`config.mk`:
```
export PLATFORM = ihp-sg13g2
export DESIGN_NAME = interrupt_request_capture
export DESIGN_NICKNAME = d
export VERILOG_FILES = /design/src/rtl/interrupt_request_capture.sv
export SDC_FILE = /design/constraint.sdc
export NUM_CORES = 1
export LEC_CHECK = 0
export ABC_AREA = 0
export CORE_MARGIN = 25
export CORE_UTILIZATION = 35
export DETAILED_ROUTE_END_ITERATION = 8
export DONT_BUFFER_PORTS = 1
export MAX_ROUTING_LAYER = Metal4
export PLACE_DENSITY = 0.55
export SLEW_MARGIN = 0
export SYNTH_ARGS = -nofsm -noshare
export SYNTH_HDL_FRONTEND = slang
export SYNTH_SLANG_ARGS = --single-unit
```
`constraint.sdc`:
```
create_clock -name clk -period 1.89 [get_ports clk]
set_input_delay 0.2835 -clock clk [delete_from_list [all_inputs] [get_ports clk]]
set_output_delay 0.2835 -clock clk [all_outputs]
set_load 0.005 [all_outputs]
```
`src/rtl/interrupt_request_capture.sv`:
```
// Interrupt capture front end: per-channel synchroniser, edge/level detect,
// sticky pending and overflow flags with software set/clear, and an event pulse.
module interrupt_request_capture #(
  parameter int N_INTERRUPTS = 32,
  parameter int SYNC_STAGES  = 2
) (
  input  logic                      clk,
  input  logic                      n_rst,
  input  logic [N_INTERRUPTS-1:0]   irq_in,
  input  logic [2*N_INTERRUPTS-1:0] mode,
  input  logic [N_INTERRUPTS-1:0]   enable,
  input  logic [N_INTERRUPTS-1:0]   sw_set,
  input  logic [N_INTERRUPTS-1:0]   sw_clear,
  output logic [N_INTERRUPTS-1:0]   pending,
  output logic [N_INTERRUPTS-1:0]   overflow,
  output logic [N_INTERRUPTS-1:0]   irq_pulse,
  output logic                      irq_any
);

  localparam logic [1:0] MODE_RISE  = 2'b00;
  localparam logic [1:0] MODE_FALL  = 2'b01;
  localparam logic [1:0] MODE_BOTH  = 2'b10;
  localparam logic [1:0] MODE_LEVEL = 2'b11;

  logic [N_INTERRUPTS-1:0] s_s;
  logic [N_INTERRUPTS-1:0] p_r;
  logic [N_INTERRUPTS-1:0] raw_s;
  logic [N_INTERRUPTS-1:0] edge_mode_s;
  logic [N_INTERRUPTS-1:0] evt_s;
  logic [N_INTERRUPTS-1:0] ovf_set_s;
  logic [N_INTERRUPTS-1:0] pending_r;
  logic [N_INTERRUPTS-1:0] overflow_r;
  logic [N_INTERRUPTS-1:0] irq_pulse_r;

  generate
    if (SYNC_STAGES == 0) begin : g_nosync
      assign s_s = irq_in;
    end else begin : g_sync
      logic [N_INTERRUPTS-1:0] sync_r [SYNC_STAGES];

      // Synchroniser chain; reset discards any in-flight samples.
      always_ff @(posedge clk or negedge n_rst) begin
        if (!n_rst) begin
          for (int k = 0; k < SYNC_STAGES; k++) begin
            sync_r[k] <= '0;
          end
        end else begin
          sync_r[0] <= irq_in;
          for (int k = 1; k < SYNC_STAGES; k++) begin
            sync_r[k] <= sync_r[k-1];
          end
        end
      end

      assign s_s = sync_r[SYNC_STAGES-1];
    end
  endgenerate

  // Per-channel raw event decode; p_r is shared across modes so a mode switch never fakes an edge.
  always_comb begin
    raw_s       = '0;
    edge_mode_s = '0;
    for (int i = 0; i < N_INTERRUPTS; i++) begin
      case (mode[2*i +: 2])
        MODE_RISE: begin
          raw_s[i]       = s_s[i] & ~p_r[i];
          edge_mode_s[i] = 1'b1;
        end
        MODE_FALL: begin
          raw_s[i]       = ~s_s[i] & p_r[i];
          edge_mode_s[i] = 1'b1;
        end
        MODE_BOTH: begin
          raw_s[i]       = s_s[i] ^ p_r[i];
          edge_mode_s[i] = 1'b1;
        end
        MODE_LEVEL: begin
          raw_s[i]       = s_s[i];
          edge_mode_s[i] = 1'b0;
        end
        default: begin
          raw_s[i]       = 1'b0;
          edge_mode_s[i] = 1'b0;
        end
      endcase
    end
  end

  assign evt_s     = raw_s & enable;
  // Level mode re-asserts every cycle, so only edge modes can report a lost event.
  assign ovf_set_s = evt_s & pending_r & ~sw_clear & edge_mode_s;

  // Detection history, sticky flags and the registered event pulse.
  always_ff @(posedge clk or negedge n_rst) begin
    if (!n_rst) begin
      p_r         <= '0;
      pending_r   <= '0;
      overflow_r  <= '0;
      irq_pulse_r <= '0;
    end else begin
      p_r         <= s_s;
      pending_r   <= (pending_r & ~sw_clear) | evt_s | sw_set;
      overflow_r  <= (overflow_r & ~sw_clear) | ovf_set_s;
      irq_pulse_r <= evt_s;
    end
  end

  assign pending   = pending_r;
  assign overflow  = overflow_r;
  assign irq_pulse = irq_pulse_r;
  assign irq_any   = |(pending_r & enable);

endmodule

```
Word level (Yosys, flattened, before mapping):

Index checks and enable logic that the tools add are counted.
Widths: inputs -> output; s select.

* bits of input ports: 194
* logic and storage cells: 402
* latch bits: 0
* register bits: 192
* memories: 0
* bits in writable memories: 0
* memory bits (read-only): 0
* output and inout bits: 97

* multiply operators: 0
* $lt $le $gt $ge: 0
* bitwise gates (word level): 171
* add/subtract/negate cells: 0
* mux-type cells: 64
* divide/modulo/power cells: 0
* shifts and indexed selects: 0
* equal/unequal tests: 96
* reductions and logical operators: 65

Operators by type and width (count)
* $and 32x32->32: 7
* $eq 2x2->1 const B: 64
* $pmux 1 s4: 32
* $or 32x32->32: 3
* $reduce_or 3->1: 32
* $and 1x1->1: 64
* $eq 2x1->1 const B: 32
* $logic_not 2->1: 32
* $not 1->1: 64
* $pmux 1 s2: 32
* $not 32->32: 1
* $reduce_or 32->1: 1
* $xor 1x1->1: 32

Depth between registers and ports, before layout:

Gate-level depths: netlist (run 1).

* depth after elaboration: 8
* mapped depth: 4

Least setup slack after synthesis (run 1):

OpenSTA, ideal clock, no wires.

* path type: input-to-output
* from: input port enable[2]
* to: output port irq_any
* buffers on the path: 0
* stages on the path: 4
* required time: 1607 ps
* slack: 887 ps
* data arrival time: 719 ps
* cells stage by stage: and2_2 > a21oi_2 > nand4_1 > or4_1

* cells in the longest elaborated chain, start to end: 2

Ends and longest elaborated chain
* start: declaration: RTL line 11 `input logic [N_INTERRUPTS-1:0] enable,`
* $and 32x32->32: RTL line 111 `assign irq_any = |(pending_r & enable);`
* $reduce_or 32->1: RTL line 111
* end: declaration: RTL line 17 `output logic irq_any`

No other way between the ends.

Worst setup path in the final report (run 1):

* from: register pending_r[31] (netlist: pending[31])
* to: output port irq_any

* cells in the longest elaborated chain, start to end: 2

Ends and longest elaborated chain
* start: declaration: RTL line 31 `logic [N_INTERRUPTS-1:0] pending_r;`
* start signal: assignment: RTL line 102 `pending_r <= (pending_r & ~sw_clear) | evt_s | sw_set;`
* $and 32x32->32: RTL line 111
* $reduce_or 32->1: RTL line 111

No other way between the ends.

==> reports/results.txt, run 1 <==
status = finished with violations
failing checks = fanout limit
share of layout cells above drive strength 1 = 0.132
1st-pass router iterations = 4
fin crit period = 1.62 ns
WL per Instance = 41.5 um
Gate Count Post-Synth = 698
Final Setup Violations = 0
crit-path max FO = 4
Slew HR = 0.914
vias post-DR = 6202
Avg Cell Area, Syn = 20.8 sq um
Antenna Violating Nets Remaining = 0
CP max stage cell = or4_1
Max-cap violations = 0
Rows = 53
Yosys cell types = 23
leakage power = 1570 nW
count leader, synth = dfrbpq_1
power per cell area = 551 nW/um^2
cell area after synthesis = 14500 sq um
Final HPWL DP = 27100 um
starting density of the core = 0.358
Fin. Hold Viols = 0
Die W = 254 um
synth top area cells = dfrbpq_1 65%, nor2b_1 5.7%, a22oi_1 5.5%, a21oi_2 3.2%, a221oi_1 3.0%
launch point of the worst reg-to-reg path = s_s[5]
Pins Over Slew Limit = 0
Core Box Area = 40700 sq um
top_reg_cell synth = dfrbpq_1
vias per std cell = 7.03
clk buf depth = 3
initial antenna violation count = 0
vias in the first global route = 6255
Post-Place Worst Slack = 0.451 ns
Hold Crit Class = input pin to asynchronous set/reset pin
synth cell count leaders = 192 x dfrbpq_1, 91 x nor2b_1, 74 x a22oi_1
CP cell instances = a22oi_1 > nand4_1 > or4_1
CTS Root Cell = buf_8
Tot Pwr = 0.0101 W
NumNets Final = 1078
first-pass GRT wire length = 52000 um
IO Count = 291
Fmax achieved = 0.619 GHz
worst skew pair latency = 0.38 ns
clock buffer count from CTS = 49
CP delay by family, top = simple AND/OR/NAND/NOR gates
clk slew on worst S/H paths = 0.03 ns
area grow syn2layout = 25.5%
dominant cell type by area after synthesis = dfrbpq_1
crit path kind = register to output pin
Slew @ Worst Pin = 0.216 ns
Post-CTS Setup Bufs = 0
yosys synthesis warning count = 1
crit end category = output pin
Synthesized Nets = 892
max-fanout violation count = 1
# fillers = 2223
die area = 64500 sq um
CP startpoint kind = register
Antenna Cells = 0
R2R Path End = pending[5]
GRT overflow = 0
Max IR drop VDD = 5.84 mV
post-synthesis sequential area ratio = 0.647
height of the die = 254 um
number of DRC markers in iteration 0 = 421
CP max stage delay = 0.31 ns
required time worst endpoint = 1.61 ns
Yosys reg bits = 192
htree depth = 5
WP data arrival = 1.33 ns
unrepaired setup endpoints after global routing = false
final WL = 36600 um
GPL Wtd Cong = 0.791
top cell type's share of synthesized area = 0.647
Final TNS setup = 0 ns
post-route setup slack = 0.275 ns
R2R depth = 5
pin count of the biggest net entering global routing = 193
final worst-path cycle share = 0.855
DRC = 0
CTS tree = built
skew final = 0.0226 ns
port bufs = 0
clock sinks = 192
all-layer global routing usage = 0.0997
flop-to-flop setup slack = 0.75 ns
Buf/Inv on CP = 0
well tap count = 0
-- where the power goes --
part	switching (W)	internal (W)
Combinational	0.000194	0.000348
Sequential	0.000130	0.00563
Clock	0.00124	0.00251
Total	0.00156	0.00849
-- kinds of logic (layout without fill, tap and decap cells) --
family / after synthesis / in the layout / synth area share
buf+inv: 41 / 225 / 0.0153
flops: 192 / 192 / 0.647
simple gates: 288 / 288 / 0.195
compound gates: 177 / 177 / 0.143
-- through the flow --
step | hold WS, ns | cell area, sq um | instances | utilization
after floorplan | 0.184 | 14500 | 698 | -
after global placement | 0.184 | 14500 | 698 | 0.358
after detailed placement | 0.184 | 14500 | 698 | 0.358
after CTS | 0.00165 | 17500 | 838 | 0.431
after global routing | 0.00433 | 18300 | 882 | 0.449
final | 0.0245 | 18300 | 882 | 0.449
-- final cells by class --
cell class / count / area (sq um) / share of cell area
flip-flops and latches: 192 / 9410 / 0.515
multi-input cells: 465 / 4920 / 0.269
repair buffers: 135 / 2200 / 0.121
clock buffers: 49 / 1500 / 0.0824
inverters: 41 / 223 / 0.0122
-- state kept, by name, indices dropped and copies added, names as in the netlist --
register       count
g_sync.sync_r     32
irq_pulse         32
overflow          32
p_r               32
pending           32
s_s               32
-- how the worst max path moves through the flow --
| stage | slack [ns] | startpoint | depth (start not counted) | end |
|---|---|---|---|---|
| after floorplan | 0.89 | enable[2] | 4 | irq_any |
| after global placement | 0.44 | enable[31] | 3 | irq_any |
| after detailed placement | 0.45 | enable[31] | 3 | irq_any |
| after CTS | 0.08 | pending[6] | 3 | irq_any |
| after global routing | 0.04 | pending[6] | 3 | irq_any |
| final | 0.27 | pending[31] | 3 | irq_any |
-- cell usage in the layout, fill, tap and decap left out, drive strengths merged, types with 2 or more instances in the layout --
| cell | netlist | routed |
|---|---|---|
| nand4 | 4 | 4 |
| and2 | 32 | 32 |
| inv | 41 | 41 |
| nor2 | 31 | 31 |
| a21oi | 68 | 68 |
| nor3 | 32 | 32 |
| dfrbpq | 192 | 192 |
| nand2b | 2 | 2 |
| a22oi | 74 | 74 |
| dlygate4sd3 | 0 | 135 |
| nand3b | 2 | 2 |
| nor4 | 2 | 2 |
| and3 | 2 | 2 |
| or3 | 30 | 30 |
| buf | 0 | 49 |
| or2 | 29 | 29 |
| a221oi | 30 | 30 |
| o21ai | 4 | 4 |
| nor2b | 121 | 121 |
-- routing by layer --
layer | track usage | vias up | wire [um]
Metal1 | - | 3030 | -
Metal2 | 0.168 | 3011 | 18100
Metal3 | 0.122 | 161 | 17400
Metal4 | 0.00381 | 0 | 1090
Metal5 | - | - | 0
-- what timing repair did --
| item | 4_1_cts | 5_1_grt |
|---|---|---|
| hold buffers | 91 | 44 |
| resized for setup | 0 | 0 |
| endpoints found under the setup margin | 0 | 0 |
| endpoints found under the hold margin | 91 | 41 |
(Power assumes the default switching activity.)
==> run 2: changes to the inputs <==
--- a/config.mk
+++ b/config.mk
@@ -12,6 +12,7 @@
 export DONT_BUFFER_PORTS = 1
 export MAX_ROUTING_LAYER = Metal4
 export PLACE_DENSITY = 0.55
+export SETUP_SLACK_MARGIN = 0.5
 export SLEW_MARGIN = 0
 export SYNTH_ARGS = -nofsm -noshare
 export SYNTH_HDL_FRONTEND = slang
==> run 2 against run 1 <==
- the run still ends with fanout limit unresolved
- via count up 0.29%
- largest power group unchanged
- combinational power barely moved
- utilization barely moved
- non-clock buffer count unchanged
- total power about the same
- sequential share of layout area is essentially flat
- cell count unchanged
- clock skew barely moved
- register-to-register slack about the same
- clock-buffer cell count unchanged
- sequential power is essentially flat
- setup slack better by 0.040 ns
- critical endpoint unchanged
==> reports/results.txt, run 2 (synthesis gave the netlist of run 1 again) <==
IO Count = 291 (unchanged)
Final Setup Violations = 0 (unchanged)
WL per Instance = 41.5 um (about the same)
most frequent cells in the layout = 190 x dfrbpq_1, 135 x dlygate4sd3_1, 91 x nor2b_1 (was 192 x dfrbpq_1, 135 x dlygate4sd3_1, 91 x nor2b_1)
final worst-path cycle share = 0.834 (was 0.855)
final WL = 36600 um (about the same)
wl on Metal2 = 18100 um (about the same)
Slew @ Worst Pin = 0.217 ns (was 0.216 ns)
Metal3 wire length = 17400 um (about the same)
GPL Wtd Cong = 0.791 (unchanged)
clk buf depth = 3 (unchanged)
skew final = 0.0226 ns (about the same)
CTS Root Cell = buf_8 (unchanged)
CTS tree = built (unchanged)
Final Non-Filler Cells = 882 (unchanged)
Final HPWL DP = 27100 um (unchanged)
GRT overflow = 0 (unchanged)
most common cell after layout, fill and taps aside = dfrbpq_1 (unchanged)
worst skew pair latency = 0.38 ns (about the same)
Metal4 Wirelength = 1110 um (was 1090 um)
failing checks = fanout limit (unchanged)
CP startpoint kind = register (unchanged)
starting density of the core = 0.358 (unchanged)
Fin. Hold Viols = 0 (unchanged)
first-pass GRT wire length = 52100 um (was 52000 um)
vias post-DR = 6220 (was 6202)
leakage power = 1570 nW (about the same)
Antenna Violating Nets Remaining = 0 (unchanged)
Post-Place Cells = 698 (unchanged)
WP data arrival = 1.29 ns (was 1.33 ns)
Pins Over Slew Limit = 0 (unchanged)
fin crit period = 1.58 ns (was 1.62 ns)
Antenna Cells = 0 (unchanged)
Slew HR = 0.914 (about the same)
pin count of the biggest net entering global routing = 193 (unchanged)
Core Box Area = 40700 sq um (unchanged)
# fillers = 2222 (was 2223)
crit-path max FO = 3 (was 4)
unrepaired setup endpoints after global routing = true (was false)
Final TNS setup = 0 ns (unchanged)
port bufs = 0 (unchanged)
htree depth = 5 (unchanged)
initial antenna violation count = 0 (unchanged)
NumNets Final = 1078 (unchanged)
well tap count = 0 (unchanged)
clock buffer count from CTS = 49 (unchanged)
status = finished with violations (unchanged)
Max-cap violations = 0 (unchanged)
die area = 64500 sq um (unchanged)
clk slew on worst S/H paths = 0.03 ns (about the same)
Storage cell area = 9410 sq um (about the same)
required time worst endpoint = 1.61 ns (about the same)
share of layout cells above drive strength 1 = 0.134 (was 0.132)
crit end category = output pin (unchanged)
all-layer global routing usage = 0.0997 (about the same)
height of the die = 254 um (unchanged)
Fmax achieved = 0.635 GHz (was 0.619 GHz)
vias in the first global route = 6259 (was 6255)
clock sinks = 192 (unchanged)
1st-pass router iterations = 4 (unchanged)
Rows = 53 (unchanged)
power per cell area = 550 nW/um^2 (was 551 nW/um^2)
Die W = 254 um (unchanged)
Multi-input gate area = 4920 sq um (unchanged)
DRC = 0 (unchanged)
Max IR drop VDD = 5.84 mV (about the same)
vias per std cell = 7.05 (was 7.03)
max-fanout violation count = 1 (unchanged)
number of DRC markers in iteration 0 = 427 (was 421)
crit path kind = register to output pin (unchanged)
area grow syn2layout = 25.5% (about the same)
Hold Crit Class = input pin to asynchronous set/reset pin (unchanged)
==> run 2: cell count changes in the layout (fill, tap and decap cells not counted) <==
| cell | delta |
|---|---|
| dfrbpq_2 | +2 |
| dfrbpq_1 | -2 |
==> run 2: layout make-up <==
cell class	instances	area share
Multi-Input combinational cell	465	0.269
Timing Repair Buffer	135	0.121
Sequential cell	192	0.515
Inverter	41	0.0122
Clock buffer	49	0.0824
==> run 2: stage by stage <==
stage	power, W	util	setup slack (ns)	cell area (sq um)	hold WS, ns
floorplan	0.00604	-	0.887	14500	0.184
global placement	0.00613	0.358	0.437	14500	0.184
detailed placement	0.00615	0.358	0.451	14500	0.184
CTS	0.0101	0.431	0.119	17500	0.00188
global route	0.0104	0.449	0.0861	18300	0.00433
finish	0.0101	0.449	0.314	18300	0.0245
==> run 2: routing by layer <==
metal / up-vias / global-route usage / share of wire
Metal5: - / - / 0
Metal4: 0 / 0.00381 / 0.030
Metal3: 165 / 0.122 / 0.48
Metal2: 3025 / 0.168 / 0.49
Metal1: 3030 / - / -
==> run 2: critical path, cell delays in order, from the launching register on <==
cell      delay [ns]
dfrbpq_1        0.21
and2_2          0.12
a21oi_2         0.06
nand4_1         0.21
or4_1           0.32
==> run 2: repair_timing <==
action                                  in CTS  in global routing
hold endpoints to repair                    91                 41
hold buffers                                91                 44
pin swaps                                    3                  1
setup buffers                                0                  0
gates resized for setup                      2                  0
endpoints found under the setup margin       1                  1
==> run 2: path summary, 6_finish.rpt <==
check                                  start          end  slack (ns)  depth (start not counted)
max                               pending[9]      irq_any        0.31                          4
min in group clk                   sw_set[7]   pending[7]        0.04                          1
max reg2reg                           s_s[5]   pending[5]        0.75                          5
max in group asynchronous              n_rst      p_r[19]        1.42                          1
min                                    n_rst  pending[19]        0.02                          0
min reg2reg                g_sync.sync_r[38]       s_s[6]        0.19                          0
==> run 2: report_power, final <==
part / switching [W] / internal (W)
registers: 0.000129 / 0.00563
clock network: 0.00124 / 0.00251
logic: 0.000195 / 0.000348
total: 0.00156 / 0.00849
